This run uses the ASAP7 PDK with modified .lib files. The gates' delay, capacitance and power values were changed, so the results differ from those of the original ASAP7. The other PDK files (.lef, .gds, wire RC) are unchanged.

==> config.mk <==
export PLATFORM = asap7
export DESIGN_NAME = bin_to_bcd_seq
export DESIGN_NICKNAME = d
export VERILOG_FILES = /design/src/rtl/bin_to_bcd_seq.sv
export SDC_FILE = /design/constraint.sdc
export NUM_CORES = 1
export LEC_CHECK = 0
export BUFFER_PORTS_ARGS = -buffer_cell BUFx2_ASAP7_75t_R
export CORE_UTILIZATION = 41
export CORNER = TC
export DETAILED_ROUTE_END_ITERATION = 10
export GPL_TIMING_DRIVEN = 1
export PLACE_DENSITY = 0.62
export SYNTH_ARGS = -nofsm -noshare
export SYNTH_HDL_FRONTEND = slang
export SYNTH_SLANG_ARGS = --single-unit
export TC_NLDM_LIB_FILES = /design/modified/asap7sc7p5t_AO_RVT_TT_nldm_211120.lib /design/modified/asap7sc7p5t_INVBUF_RVT_TT_nldm_220122.lib /design/modified/asap7sc7p5t_OA_RVT_TT_nldm_211120.lib /design/modified/asap7sc7p5t_SIMPLE_RVT_TT_nldm_211120.lib /design/modified/asap7sc7p5t_SEQ_RVT_TT_nldm_220123.lib
==> constraint.sdc <==
# times in ps, capacitances in fF
create_clock -name CLK -period 208 [get_ports CLK]
set_input_delay 41.6 -clock CLK [delete_from_list [all_inputs] [get_ports CLK]]
set_output_delay 41.6 -clock CLK [all_outputs]
set_load 2 [all_outputs]
==> src/rtl/bin_to_bcd_seq.sv <==
// Sequential binary-to-BCD converter (shift-add-3), one input bit per clock, start/done handshake.
// Build option: define BCD_SATURATE_EN to clamp out-of-range results to 16'h9999.
module bin_to_bcd_seq #(
    parameter int IN_WIDTH = 14,
    parameter int DIGITS   = 4
) (
    input  logic                  CLK,
    input  logic                  RST,
    input  logic                  start,
    input  logic [IN_WIDTH-1:0]   bin,
    output logic                  busy,
    output logic                  done,
    output logic [4*DIGITS-1:0]   bcd,
    output logic                  overflow
);

    localparam int WORK_W = 4 * DIGITS;
    localparam int CNT_W  = (IN_WIDTH > 1) ? $clog2(IN_WIDTH) : 1;
    localparam logic [CNT_W-1:0] LAST_CNT = CNT_W'(IN_WIDTH - 1);

    typedef enum logic {
        IDLE,
        SHIFT
    } state_t;

    state_t              state, state_next;
    logic [IN_WIDTH-1:0] shift_reg, shift_next;
    logic [WORK_W-1:0]   work, work_next;
    logic [CNT_W-1:0]    cnt, cnt_next;
    logic                ovf_pend, ovf_pend_next;
    logic [WORK_W-1:0]   bcd_next;
    logic                overflow_next;
    logic                done_next;

    logic [WORK_W-1:0]   adj;
    logic [WORK_W-1:0]   shifted_work;
    logic                bin_over;

    // Values above 9999 cannot be shown on four digits; the narrowest legal
    // widths can never reach this, so compare at full integer width.
    assign bin_over = 32'(bin) > 32'd9999;

    always_comb begin
        adj = work;
        for (int d = 0; d < DIGITS; d++) begin
            if (work[4*d +: 4] >= 4'd5) begin
                adj[4*d +: 4] = work[4*d +: 4] + 4'd3;
            end
        end
    end

    // The carry out of the top digit would be a fifth decimal digit; it is dropped.
    assign shifted_work = WORK_W'({adj, shift_reg[IN_WIDTH-1]});

    // NOTE: every output of this block gets a default before the case, so no
    // path leaves a variable unassigned and no latch is inferred.
    always_comb begin
        state_next    = state;
        shift_next    = shift_reg;
        work_next     = work;
        cnt_next      = cnt;
        ovf_pend_next = ovf_pend;
        bcd_next      = bcd;
        overflow_next = overflow;
        done_next     = 1'b0;

        case (state)
            IDLE: begin
                if (start) begin
                    shift_next    = bin;
                    work_next     = '0;
                    cnt_next      = '0;
                    ovf_pend_next = bin_over;
                    state_next    = SHIFT;
                end
            end
            SHIFT: begin
                work_next  = shifted_work;
                shift_next = {shift_reg[IN_WIDTH-2:0], 1'b0};
                cnt_next   = cnt + CNT_W'(1);
                if (cnt == LAST_CNT) begin
                    state_next    = IDLE;
                    done_next     = 1'b1;
                    overflow_next = ovf_pend;
`ifdef BCD_SATURATE_EN
                    bcd_next = ovf_pend ? {DIGITS{4'h9}} : shifted_work;
`else
                    bcd_next = shifted_work;
`endif
                end
            end
            default: state_next = IDLE;
        endcase
    end

    // NOTE: state registers use non-blocking assignments so every flop samples
    // the pre-edge values regardless of statement order.
    always_ff @(posedge CLK) begin
        if (RST) begin
            state     <= IDLE;
            shift_reg <= '0;
            work      <= '0;
            cnt       <= '0;
            ovf_pend  <= 1'b0;
            bcd       <= '0;
            overflow  <= 1'b0;
            done      <= 1'b0;
        end else begin
            state     <= state_next;
            shift_reg <= shift_next;
            work      <= work_next;
            cnt       <= cnt_next;
            ovf_pend  <= ovf_pend_next;
            bcd       <= bcd_next;
            overflow  <= overflow_next;
            done      <= done_next;
        end
    end

    assign busy = (state == SHIFT);

endmodule

==> asap7_excerpts/config.mk <==
# Some lines of asap7/config.mk
# A value set with ?= is a default, which the design's own settings replace.
export DONT_USE_CELLS          = *x1p*_ASAP7* *xp*_ASAP7*
export DONT_USE_CELLS          += SDF* ICG*
export IO_PLACER_H             ?= M4
export IO_PLACER_V             ?= M5
export PLACE_DENSITY ?= 0.60
export MIN_ROUTING_LAYER       ?= M2
export MIN_CLK_ROUTING_LAYER   ?= M4
export MAX_ROUTING_LAYER       ?= M7
==> asap7_excerpts/tech.lef <==
# Some lines of asap7/lef/asap7_tech_1x_201209.lef
LAYER M1
  TYPE ROUTING ;
  DIRECTION VERTICAL ;
  PITCH 0.036 ;
  WIDTH 0.018 ;
END M1
LAYER M2
  TYPE ROUTING ;
  DIRECTION HORIZONTAL ;
  WIDTH 0.018 ;
  PITCH 0.045 0.036 ;
END M2
LAYER M3
  TYPE ROUTING ;
  DIRECTION VERTICAL ;
  PITCH 0.036 ;
  WIDTH 0.018 ;
END M3
LAYER M4
  TYPE ROUTING ;
  DIRECTION HORIZONTAL ;
  PITCH 0.048 ;
  WIDTH 0.024 ;
END M4
LAYER M5
  TYPE ROUTING ;
  DIRECTION VERTICAL ;
  PITCH 0.048 ;
  WIDTH 0.024 ;
END M5
LAYER M6
  TYPE ROUTING ;
  DIRECTION HORIZONTAL ;
  PITCH 0.064 ;
  WIDTH 0.032 ;
END M6
LAYER M7
  TYPE ROUTING ;
  DIRECTION VERTICAL ;
  PITCH 0.064 ;
  WIDTH 0.032 ;
  TYPE ROUTING ;
  DIRECTION VERTICAL ;
END M7
# Some lines of asap7/lef/asap7sc7p5t_28_R_1x_220121a.lef
SITE asap7sc7p5t
  CLASS CORE ;
  SIZE 0.054 BY 0.270 ;
END asap7sc7p5t
==> asap7_excerpts/setRC.tcl <==
# Some lines of asap7/setRC.tcl
# Resistance in kohm and capacitance in fF, per um of wire. Final timing uses extracted values instead.
set_layer_rc -layer M2 -resistance 4.62311E-02 -capacitance 1.84542E-01
set_layer_rc -layer M3 -resistance 3.63251E-02 -capacitance 1.53955E-01
set_layer_rc -layer M4 -resistance 2.03083E-02 -capacitance 1.89434E-01
set_layer_rc -layer M5 -resistance 1.93005E-02 -capacitance 1.71593E-01
set_layer_rc -layer M6 -resistance 1.18619E-02 -capacitance 1.76146E-01
set_layer_rc -layer M7 -resistance 1.25311E-02 -capacitance 1.47030E-01
set_wire_rc -signal -resistance 3.23151E-02 -capacitance 1.73323E-01
set_wire_rc -clock -resistance 5.13971E-02 -capacitance 1.44549E-01
==> asap7_excerpts/modified/cells.lib <==
/* Modified .lib (not the original ASAP7 values) */
/* An excerpt, not the whole library; the values are the modified ones that the flow read. Cells:
   for some kinds of gate, the type with the most total area after synthesis (run 1). It also covers
   part of the worst setup path after layout (run 1). Some of that path's arcs have their delay
   table, with only the index points near the path's slews and loads. Of an arc's conditions, only
   those that set its delay on the path are kept. The other tables are samples, cut to their first
   index points. Units and nominal conditions, the same in each file, are given once. Everything
   else is left out. */
/* /design/modified/asap7sc7p5t_AO_RVT_TT_nldm_211120.lib (modified) */
library (asap7sc7p5t_AO_RVT_TT_nldm_211120) {
  delay_model : table_lookup;
  capacitive_load_unit (1,ff);
  leakage_power_unit : "1pW";
  time_unit : "1ps";
  voltage_unit : "1V";
  input_threshold_pct_fall : 50;
  input_threshold_pct_rise : 50;
  nom_voltage : 0.7;
  output_threshold_pct_fall : 50;
  output_threshold_pct_rise : 50;
  slew_lower_threshold_pct_fall : 10;
  slew_lower_threshold_pct_rise : 10;
  slew_upper_threshold_pct_fall : 90;
  slew_upper_threshold_pct_rise : 90;
  lu_table_template (delay_template_7x7_x1) {
    variable_1 : input_net_transition;
    variable_2 : total_output_net_capacitance;
  }
  power_lut_template (power_template_7x7_x1) {
    variable_1 : input_transition_time;
    variable_2 : total_output_net_capacitance;
  }
  cell (AOI211x1_ASAP7_75t_R) {
    area : 0.17496;
    leakage_power () {
      value : 69.1991;
    }
    pin (Y) {
      direction : output;
      function : "(!A1 * !B * !C) + (!A2 * !B * !C)";
      timing () {
        related_pin : "A1";
        timing_sense : negative_unate;
        timing_type : combinational;
        cell_rise (delay_template_7x7_x1) {
          index_1 ("5, 10");
          index_2 ("0.72, 1.44");
          values ( \
            "11.4252, 15.034", \
            "12.5458, 16.1643" \
          );
        }
      }
      internal_power () {
        related_pin : "C";
        when : "(!A1 * !A2 * !B)";
        rise_power (power_template_7x7_x1) {
          index_1 ("5, 10");
          index_2 ("0.72, 1.44");
          values ( \
            "0.287103, 0.290871", \
            "0.280081, 0.283717" \
          );
        }
      }
    }
    pin (A1) {
      direction : input;
      capacitance : 0.74743;
    }
    pin (A2) {
      direction : input;
      capacitance : 0.823603;
    }
    pin (B) {
      direction : input;
      capacitance : 0.801412;
    }
    pin (C) {
      direction : input;
      capacitance : 0.877413;
    }
  }
}
/* /design/modified/asap7sc7p5t_INVBUF_RVT_TT_nldm_220122.lib (modified) */
library (asap7sc7p5t_INVBUF_RVT_TT_nldm_211120) {
  lu_table_template (delay_template_7x7_x1) {
    variable_1 : input_net_transition;
    variable_2 : total_output_net_capacitance;
  }
  cell (BUFx2_ASAP7_75t_R) {
    area : 0.0729;
    leakage_power () {
      value : 125.512;
    }
    pin (Y) {
      direction : output;
      function : "A";
    }
    pin (A) {
      direction : input;
      capacitance : 0.571679;
    }
  }
  cell (BUFx3_ASAP7_75t_R) {
    area : 0.08748;
    pin (Y) {
      direction : output;
      function : "A";
      timing () {
        related_pin : "A";
        timing_sense : positive_unate;
        timing_type : combinational;
        cell_fall (delay_template_7x7_x1) {
          index_1 ("20, 40");
          index_2 ("1.44, 2.88");
          values ( \
            "17.8382, 19.6315", \
            "22.8652, 24.7517" \
          );
        }
      }
    }
    pin (A) {
      direction : input;
      capacitance : 0.673661;
    }
  }
  cell (INVx1_ASAP7_75t_R) {
    area : 0.04374;
    leakage_power () {
      value : 30.6953;
    }
    pin (Y) {
      direction : output;
      function : "!A";
      timing () {
        related_pin : "A";
        timing_sense : negative_unate;
        timing_type : combinational;
        cell_rise (delay_template_7x7_x1) {
          index_1 ("5, 10");
          index_2 ("0.72, 1.44, 2.88");
          values ( \
            "6.69994, 9.54601, 15.1082", \
            "8.43838, 11.2674, 16.7935" \
          );
        }
      }
    }
    pin (A) {
      direction : input;
      capacitance : 0.52074;
    }
  }
}
/* /design/modified/asap7sc7p5t_OA_RVT_TT_nldm_211120.lib (modified) */
library (asap7sc7p5t_OA_RVT_TT_nldm_211120) {
  lu_table_template (delay_template_7x7_x1) {
    variable_1 : input_net_transition;
    variable_2 : total_output_net_capacitance;
  }
  power_lut_template (power_template_7x7_x1) {
    variable_1 : input_transition_time;
    variable_2 : total_output_net_capacitance;
  }
  cell (OAI22x1_ASAP7_75t_R) {
    area : 0.1458;
    leakage_power () {
      value : 149.552;
    }
    pin (Y) {
      direction : output;
      function : "(!A1 * !A2) + (!B1 * !B2)";
      timing () {
        related_pin : "A1";
        timing_sense : negative_unate;
        timing_type : combinational;
        when : "(!A2 * B1 * !B2)";
        cell_rise (delay_template_7x7_x1) {
          index_1 ("5, 10, 20");
          index_2 ("0.72, 1.44");
          values ( \
            "10.3241, 13.2796", \
            "11.5696, 14.5339", \
            "13.8526, 17.0877" \
          );
        }
      }
      internal_power () {
        related_pin : "B2";
        when : "(!A1 * A2 * !B1)";
        rise_power (power_template_7x7_x1) {
          index_1 ("5, 10");
          index_2 ("0.72, 1.44");
          values ( \
            "0.524546, 0.525691", \
            "0.516242, 0.516442" \
          );
        }
      }
    }
    pin (A1) {
      direction : input;
      capacitance : 1.22011;
    }
    pin (A2) {
      direction : input;
      capacitance : 1.37735;
    }
    pin (B1) {
      direction : input;
      capacitance : 1.11577;
    }
    pin (B2) {
      direction : input;
      capacitance : 1.27884;
    }
  }
}
/* /design/modified/asap7sc7p5t_SIMPLE_RVT_TT_nldm_211120.lib (modified) */
library (asap7sc7p5t_SIMPLE_RVT_TT_nldm_211120) {
  lu_table_template (delay_template_7x7_x1) {
    variable_1 : input_net_transition;
    variable_2 : total_output_net_capacitance;
  }
  cell (AND2x2_ASAP7_75t_R) {
    area : 0.08748;
    leakage_power () {
      value : 80.8844;
    }
    pin (Y) {
      direction : output;
      function : "(A * B)";
      timing () {
        related_pin : "A";
        timing_sense : positive_unate;
        timing_type : combinational;
        cell_rise (delay_template_7x7_x1) {
          index_1 ("5, 10");
          index_2 ("1.44, 2.88");
          values ( \
            "14.7162, 17.4298", \
            "15.6335, 18.339" \
          );
        }
      }
    }
    pin (A) {
      direction : input;
      capacitance : 0.449493;
    }
    pin (B) {
      direction : input;
      capacitance : 0.489479;
    }
  }
  cell (NAND2x1_ASAP7_75t_R) {
    area : 0.08748;
    leakage_power () {
      value : 46.5301;
    }
    pin (Y) {
      direction : output;
      function : "(!A) + (!B)";
      timing () {
        related_pin : "A";
        timing_sense : negative_unate;
        timing_type : combinational;
        cell_rise (delay_template_7x7_x1) {
          index_1 ("5, 10");
          index_2 ("0.72, 1.44, 2.88");
          values ( \
            "10.4809, 13.4747, 19.314", \
            "12.2134, 15.3055, 21.1254" \
          );
        }
      }
    }
    pin (A) {
      direction : input;
      capacitance : 1.21793;
    }
    pin (B) {
      direction : input;
      capacitance : 1.21811;
    }
  }
  cell (NOR2x1_ASAP7_75t_R) {
    area : 0.08748;
    leakage_power () {
      value : 47.5964;
    }
    pin (Y) {
      direction : output;
      function : "(!A * !B)";
      timing () {
        related_pin : "A";
        timing_sense : negative_unate;
        timing_type : combinational;
        cell_rise (delay_template_7x7_x1) {
          index_1 ("5, 10");
          index_2 ("0.72, 1.44, 2.88");
          values ( \
            "9.59102, 12.4904, 18.2021", \
            "11.1448, 14.0671, 19.8085" \
          );
        }
      }
    }
    pin (A) {
      direction : input;
      capacitance : 1.01137;
    }
    pin (B) {
      direction : input;
      capacitance : 1.02735;
    }
  }
  cell (OR2x2_ASAP7_75t_R) {
    area : 0.08748;
    pin (Y) {
      direction : output;
      function : "(A) + (B)";
      timing () {
        related_pin : "B";
        timing_sense : positive_unate;
        timing_type : combinational;
        cell_fall (delay_template_7x7_x1) {
          index_1 ("10, 20, 40");
          index_2 ("2.88, 5.76");
          values ( \
            "28.6234, 34.5456", \
            "31.9759, 37.9031", \
            "38.2116, 44.1689" \
          );
        }
      }
    }
    pin (A) {
      direction : input;
      capacitance : 0.46618;
    }
    pin (B) {
      direction : input;
      capacitance : 0.479103;
    }
  }
  cell (OR3x1_ASAP7_75t_R) {
    area : 0.08748;
    leakage_power () {
      value : 73.102;
    }
    pin (Y) {
      direction : output;
      function : "(A) + (B) + (C)";
    }
    pin (A) {
      direction : input;
      capacitance : 0.544188;
    }
    pin (B) {
      direction : input;
      capacitance : 0.508817;
    }
    pin (C) {
      direction : input;
      capacitance : 0.50908;
    }
  }
  cell (OR5x1_ASAP7_75t_R) {
    area : 0.11664;
    pin (Y) {
      direction : output;
      function : "(A) + (B) + (C) + (D) + (E)";
      timing () {
        related_pin : "A";
        timing_sense : positive_unate;
        timing_type : combinational;
        cell_fall (delay_template_7x7_x1) {
          index_1 ("5, 10");
          index_2 ("0.72, 1.44, 2.88");
          values ( \
            "38.2794, 43.0071, 50.5723", \
            "39.099, 43.8172, 51.3777" \
          );
        }
      }
    }
    pin (A) {
      direction : input;
      capacitance : 0.475328;
    }
    pin (B) {
      direction : input;
      capacitance : 0.432094;
    }
    pin (C) {
      direction : input;
      capacitance : 0.430566;
    }
    pin (D) {
      direction : input;
      capacitance : 0.431145;
    }
    pin (E) {
      direction : input;
      capacitance : 0.465468;
    }
  }
  cell (XNOR2x2_ASAP7_75t_R) {
    area : 0.16038;
    leakage_power () {
      value : 113.538;
    }
    pin (Y) {
      direction : output;
      function : "(A * B) + (!A * !B)";
      timing () {
        related_pin : "A";
        timing_sense : positive_unate;
        timing_type : combinational;
        when : "B";
        cell_rise (delay_template_7x7_x1) {
          index_1 ("5, 10");
          index_2 ("1.44, 2.88, 5.76");
          values ( \
            "17.4284, 20.3697, 25.4208", \
            "18.3473, 21.2882, 26.3404" \
          );
        }
      }
    }
    pin (A) {
      direction : input;
      capacitance : 0.826757;
    }
    pin (B) {
      direction : input;
      capacitance : 0.799296;
    }
  }
}
/* /design/modified/asap7sc7p5t_SEQ_RVT_TT_nldm_220123.lib (modified) */
library (asap7sc7p5t_SEQ_RVT_TT_nldm_220123) {
  lu_table_template (delay_template_7x7) {
    variable_1 : input_net_transition;
    variable_2 : total_output_net_capacitance;
  }
  power_lut_template (passive_power_template_7x1) {
    variable_1 : input_transition_time;
  }
  cell (DFFHQNx1_ASAP7_75t_R) {
    area : 0.2916;
    leakage_power () {
      value : 126.355;
    }
    pin (QN) {
      direction : output;
      function : "IQN";
      timing () {
        related_pin : "CLK";
        timing_sense : non_unate;
        timing_type : rising_edge;
        cell_fall (delay_template_7x7) {
          index_1 ("40, 80");
          index_2 ("1.44, 2.88, 5.76");
          values ( \
            "59.4308, 67.4946, 79.5536", \
            "66.9352, 75.0035, 87.0698" \
          );
        }
      }
    }
    pin (CLK) {
      direction : input;
      capacitance : 0.460494;
      internal_power () {
        when : "(!D * !QN)";
        fall_power (passive_power_template_7x1) {
          index_1 ("5, 10, 20");
          values ( \
            "0.923878, 0.918352, 0.908855" \
          );
        }
      }
    }
    pin (D) {
      direction : input;
      capacitance : 0.542057;
    }
    ff (IQN,IQNN) {
      clocked_on : "CLK";
      next_state : "!D";
    }
  }
}
Results with the modified .lib:
# Use of the excerpt's cells after synthesis (run 1)
[synth_cells_by_type] cell="DFFHQNx1" n=54 total_area_um2=15.746
[synth_cells_by_type] cell="OAI22x1" n=24 total_area_um2=3.499
[synth_cells_by_type] cell="AOI211x1" n=13 total_area_um2=2.274
[synth_cells_by_type] cell="NAND2x1" n=25 total_area_um2=2.187
[synth_cells_by_type] cell="INVx1" n=34 total_area_um2=1.487
[synth_cells_by_type] cell="OR3x1" n=16 total_area_um2=1.400
[synth_cells_by_type] cell="BUFx2" n=15 total_area_um2=1.094
[synth_cells_by_type] cell="AND2x2" n=10 total_area_um2=0.875
[synth_cells_by_type] cell="NOR2x1" n=7 total_area_um2=0.612
[synth_cells_by_type] cell="XNOR2x2" n=3 total_area_um2=0.481
[synth_cells_by_type] cell="OR2x2" n=3 total_area_um2=0.262
[synth_cells_by_type] cell="OR5x1" n=1 total_area_um2=0.117
[synth_cells_by_type] cell="other types (15)" n=66 total_area_um2=7.217
[synth_cells_by_type] cell="all cells" n=271 total_area_um2=37.252

# Slew, load and delay along the final worst setup path (run 1)
# Loads are pin plus wire capacitance. Wire resistance can move a delay away from a plain table lookup.
[layout_path_start] path_type="flip-flop to flip-flop" launch_clock_arrival_ps=46.7
[layout_arcs] cell="DFFHQNx1" arc="CLK -> QN" edges="rise -> fall" input_wire_delay_ps=0.0 input_slew_ps=41.0 fanout=2 load_cap_fF=1.48 cell_delay_ps=59.8
[layout_arcs] cell="BUFx3" arc="A -> Y" edges="fall -> fall" input_wire_delay_ps=0.1 input_slew_ps=24.5 fanout=3 load_cap_fF=2.08 cell_delay_ps=19.8
[layout_arcs] cell="OR5x1" arc="A -> Y" edges="fall -> fall" input_wire_delay_ps=0.1 input_slew_ps=8.0 fanout=2 load_cap_fF=1.21 cell_delay_ps=42.0
[layout_arcs] cell="OR2x2" arc="B -> Y" edges="fall -> fall" input_wire_delay_ps=0.0 input_slew_ps=20.6 fanout=3 load_cap_fF=4.32 cell_delay_ps=35.0
[layout_arcs] cell="BUFx6f" arc="A -> Y" edges="fall -> fall" input_wire_delay_ps=0.2 input_slew_ps=22.4 fanout=7 load_cap_fF=9.22 cell_delay_ps=20.7
[layout_arcs] cell="OAI22x1" arc="A1 -> Y" edges="fall -> rise" input_wire_delay_ps=1.4 input_slew_ps=14.4 fanout=1 load_cap_fF=0.77 cell_delay_ps=12.8
[layout_capture] t_arrival_ps=238.7 t_required_ps=241.3 slack_ps=2.6

Results with the modified .lib:
==> impl_metrics.csv, run 1 <==
group,metric,value,unit
synth,yosysSeqAreaShare,42.3,%
cells_and_area,num_antenna_cells,0,
floorplanning,dieArea,133,µm²
timing,maxSlewHeadroom,80.0,%
synth,synth_cells,271,
synth,synth.most_common_cell,"DFFHQNx1",
outcome,status,"finished, final reports clean",
synth,synth-seq-cells,54,
synth,ys_top_cells_by_count,"DFFHQNx1, INVx1, NAND2x1, OAI22x1, OA211x2",
floorplanning,fp.coreArea,89.8,µm²
timing,fmax,4870,MHz
drt,drt.antenna.violating_nets,0,
synth,synth_area,37.3,µm²
placed_design,place.detailed.hpwl,460,µm
hold_path,hold_path_class,"input port to register",
pwr,peakVddDrop,4.25,mV
critical_path,worstPathMaxFanout,7,
floorplanning,die_y,11.5,µm
timing,hold_viol,0,
synth,synth_nets,288,
synth,synth_top_area_share,42.3,%
critical_path,worstSetupPathType,"register to register",
clock_network,cts_tree,"built",
floorplanning,num_rows,35,
drt,vias_per_cell,6.23,
global_route,grt.total_usage,6.03,%
pwr,p_leak,28.5,nW
drt,firstDrtPassIters,4,
placed_design,gp_congestion,0.517,
cells_and_area,syn_to_final_growth,18.1,%
drt,vias,2469,
placed_design,placed_cell_area,42.6,µm²
clock_network,cts_inserted_buffers,5,
placed_design,dp_cells,382,
drt,drc,0,
floorplanning,io_pins,36,
global_route,grt_first_pass_wirelength,1.06,mm
critical_path,cp_cell_sequence,"BUFx3 > OR5x1 > OR2x2 > BUFx6f > OAI22x1",
timing,finalClockSkew,5.13,ps
placed_design,dp_slack,12.6,ps
drt,wl_per_cell,1.61,µm
cells_and_area,instances_no_fill,396,
global_route,grt_pass1_vias,2421,
critical_path,worstPathArrival,239,ps
timing,holdWs,11.2,ps
cells_and_area,seq_area,15.7,µm²
synth,synth_area_per_cell,0.137,µm²
clock_network,cts.reportedPaths.clkPinSlew,41,ps
critical_path,cp_slowest_cell,"DFFHQNx1",
synth,synthFlopType,"DFFHQNx1",
timing,setup_ws,2.63,ps
cells_and_area,drive_above_1_share,36.8,%
synth,synth_area_leaders,"DFFHQNx1, OAI22x1, AOI211x1",
cells_and_area,final_cell_area,44.0,µm²
drt,routed_wl,636,µm
cells_and_area,fin_util,49.0,%
floorplanning,initial_core_util,41.5,%
cells_and_area,nNetsFinal,342,
critical_path,start_kind,"register",
timing,rsz0062_at_grt,"true",
timing,fin_tns_setup,0,ps
timing,period_share,98.7,%
clock_network,h-tree-depth,2,
synth,synth_cell_types,27,
synth,yosysTopAreaCell,"DFFHQNx1",
clock_network,cts_sinks,54,
critical_path,end_kind,"register",
pwr,power_density,16900,mW/mm²
critical_path,required,241,ps
timing,min_period,205,ps
cells_and_area,multi_input_area,18.3,µm²
global_route,grt_max_degree,23,
flow_run,timing.max_cap.violations,0,
placed_design,portBuffers,35,
floorplanning,fp.dieW,11.5,µm
cells_and_area,nFillCells,488,
timing,worst_pin_slew,64.0,ps
drt,drtIter0Drc,62,
critical_path,max_stage_delay,60,ps
pwr,p_total,744,µW
clock_network,clk_path_buf_depth,2,
synth,async_reset_ff_share,0,%
clock_network,root_buffer,"BUFx2",
timing,setup_violations,0,
timing,final_max_slew_viol_count,0,
synth,yosysWarnings,1,
global_route,grt-ovfl-total,0,
clock_network,clock_latency,48,ps
[placed cells by master (no fill, tap or decap), drive strengths merged, types with 5 or more instances in the layout]
cell type,n
AND2,10
AND3,5
AO21,14
AOI21,7
AOI211,13
BUF,70
DFFHQN,54
INV,38
NAND2,26
NOR2,7
OA21,10
OA211,17
OAI22,24
OR3,16
[worst paths after layout]
path / from / end / slack, ps / cells after the start
worst min register to register: ovf_pend$_SDFFE_PP0P_ / overflow$_SDFFE_PP0P_ / 47 / 1
worst max register to register: busy$_SDFF_PP0_ / bcd[1]$_SDFFE_PP0P_ / 3 / 5
worst max-delay path: busy$_SDFF_PP0_ / bcd[1]$_SDFFE_PP0P_ / 3 / 5
worst min-delay path: bin[0] / shift_reg[0]$_SDFFE_PP0P_ / 11 / 3
[power breakdown]
part | leakage (nW) | internal [mW] | switching [mW] | total [mW]
Sequential | 6.56 | 0.505 | 0.00550 | 0.511
Clock | 0.529 | 0.0518 | 0.101 | 0.153
Combinational | 21.4 | 0.0457 | 0.0348 | 0.0804
[routing by layer]
metal	vias up	track usage, %	wire length (µm)
M1	1043	-	-
M3	84	11.5	297
M7	-	0	0
M5	0	1.55	14
M4	18	2.27	32
M2	1324	14.2	291
M6	0	0	0
[layout make-up]
class | instances | area share (%)
sequential | 54 | 35.8
clock buffer | 5 | 0.829
inverter | 35 | 3.61
timing repair buffer | 65 | 12.8
tap | 70 | 4.64
multi-input combinational | 164 | 41.6
clock inverter | 3 | 0.663
[what timing repair did]
| item | 4_1_cts | 5_1_grt |
|---|---|---|
| endpoints found under the hold margin | 1 | 0 |
| pin swaps | 1 | 5 |
| hold buffers | 1 | 0 |
| cloned | 0 | 1 |
| gates resized for setup | 1 | 10 |
| endpoints found under the setup margin | 1 | 19 |
| setup buffers | 3 | 1 |
[critical path, delay by kind of cell (launching register included)]
family	cells	cell delay, ps
buffers and inverters	2	40
flip-flops	1	60
AO/OA/AOI/OAI	1	13
AND/OR/NAND/NOR	2	77
[kinds of logic after synthesis]
logic type | count (synthesis) | synth area share [%]
buf+inv | 53 | 8.57
xor+xnor | 4 | 1.72
simple gates | 71 | 17.0
compound gates | 89 | 30.4
flops | 54 | 42.3
No activity file was read; power rests on OpenSTA's default activity.
==> run 2, diff against run 1 <==
CORE_UTILIZATION = 52   (was 41)
PLACE_DENSITY = 0.75   (was 0.62)
Results with the modified .lib:
==> impl_metrics.csv, run 2 (synthesis results as in run 1) <==
group,metric,value,unit
drt,firstDrtPassIters,3,
floorplanning,io_pins,36,
timing,period_share,97.7,%
drt,vias_per_cell,6.47,
timing,hold_viol,0,
placed_design,place.detailed.hpwl,443,µm
hold_path,hold_path_class,"input port to register",
placed_design,dp_slack,-3.00,ps
global_route,grt.total_usage,7.24,%
drt,routed_wl,626,µm
clock_network,cts_tree,"built",
drt,drc,0,
floorplanning,initial_core_util,52.8,%
critical_path,start_kind,"register",
cells_and_area,layout_commonest_cell,"DFFHQNx1",
timing,worst_pin_slew,59.1,ps
drt,drtIter0Drc,53,
floorplanning,num_rows,31,
critical_path,end_kind,"register",
timing,fin_tns_setup,0,ps
drt,vias,2549,
timing,finalClockSkew,4.77,ps
clock_network,clk_path_buf_depth,2,
cells_and_area,num_antenna_cells,0,
clock_network,root_buffer,"BUFx2",
clock_network,clock_latency,47,ps
cells_and_area,syn_to_final_growth,19.6,%
floorplanning,die_y,10.5,µm
cells_and_area,drive_above_1_share,38.0,%
global_route,grt_pass1_vias,2443,
floorplanning,fp.dieW,10.5,µm
clock_network,cts_inserted_buffers,5,
timing,min_period,203,ps
timing,setup_ws,4.81,ps
global_route,grt_first_pass_wirelength,1.06,mm
pwr,p_leak,29.6,nW
placed_design,gp_congestion,0.549,
floorplanning,fp.coreArea,70.5,µm²
cells_and_area,nFillCells,383,
timing,fmax,4920,MHz
flow_run,timing.max_cap.violations,0,
drt,wl_per_cell,1.59,µm
critical_path,worstSetupPathType,"register to register",
global_route,grt-ovfl-total,0,
critical_path,required,241,ps
critical_path,worstPathMaxFanout,12,
outcome,status,"finished, final reports clean",
timing,final_max_slew_viol_count,0,
pwr,power_density,18200,mW/mm²
timing,setup_violations,0,
placed_design,portBuffers,35,
pwr,peakVddDrop,5.35,mV
timing,rsz0062_at_grt,"false",
critical_path,worstPathArrival,236,ps
clock_network,h-tree-depth,2,
global_route,grt_max_degree,32,
drt,drt.antenna.violating_nets,0,
floorplanning,dieArea,109,µm²
pwr,p_total,810,µW
cells_and_area,final_cell_mix,"DFFHQNx1, BUFx2, INVx1",
clock_network,cts.reportedPaths.clkPinSlew,37,ps
clock_network,cts_sinks,54,
timing,maxSlewHeadroom,81.5,%
cells_and_area,nNetsFinal,348,
==> run 2: cell type report <==
type	count	area, µm²	share of cell area (%)
well taps	62	1.81	4.06
flip-flops and latches	54	15.7	35.4
clock buffers	8	0.889	2.00
repair buffers	71	6.17	13.8
inverters	35	1.62	3.63
multi-input cells	164	18.3	41.1
==> run 2: path summary, 6_finish.rpt <==
path	cells after the start	startpoint	to	slack, ps
min	3	RST	cnt[2]$_SDFFE_PP0P_	13
min reg2reg	1	shift_reg[2]$_SDFFE_PP0P_	shift_reg[3]$_SDFFE_PP0P_	49
max reg2reg	4	cnt[2]$_SDFFE_PP0P_	bcd[8]$_SDFFE_PP0P_	5
max	4	cnt[2]$_SDFFE_PP0P_	bcd[8]$_SDFFE_PP0P_	5
==> run 2: power by group <==
part,internal [mW],switching (mW)
clock,0.123,0.0921
combinational,0.0493,0.0353
sequential,0.506,0.00533
total,0.678,0.133
==> run 2: critical path, cell delays in order (launching register included) <==
cell and delay [ps]:
DFFHQNx1 58, OR5x1 56, OR2x2 31, BUFx6f 20, OAI22x1 18
==> run 2: repair_timing <==
| item | 4_1_cts | 5_1_grt |
|---|---|---|
| setup endpoints to repair | 18 | 8 |
| gates cloned | 0 | 1 |
| setup buffers | 2 | 5 |
| hold endpoints to repair | 0 | 1 |
| gates resized for setup | 3 | 6 |
| hold buffers | 0 | 1 |
| pin swaps | 1 | 5 |
==> run 2: through the flow <==
step	hold WS (ps)	utilization, %	cell area (µm²)	instances
2_1_floorplan	49.3	-	37.3	271
3_3_place_gp	51.0	60.6	42.8	378
3_5_place_dp	51.2	60.6	42.8	378
4_1_cts	0.395	62.0	43.7	387
5_1_grt	12.2	63.2	44.5	394
6_report	13.0	63.2	44.5	394
==> run 2: per-layer routing <==
metal  up-vias  GRT usage [%]  routed length [µm]
M3         101           14.1                 304
M1        1055              -                   -
M2        1368           16.3                 251
M7           -              0                   0
M6           0              0                   0
M5           0           2.45                  21
M4          25           2.46                  48
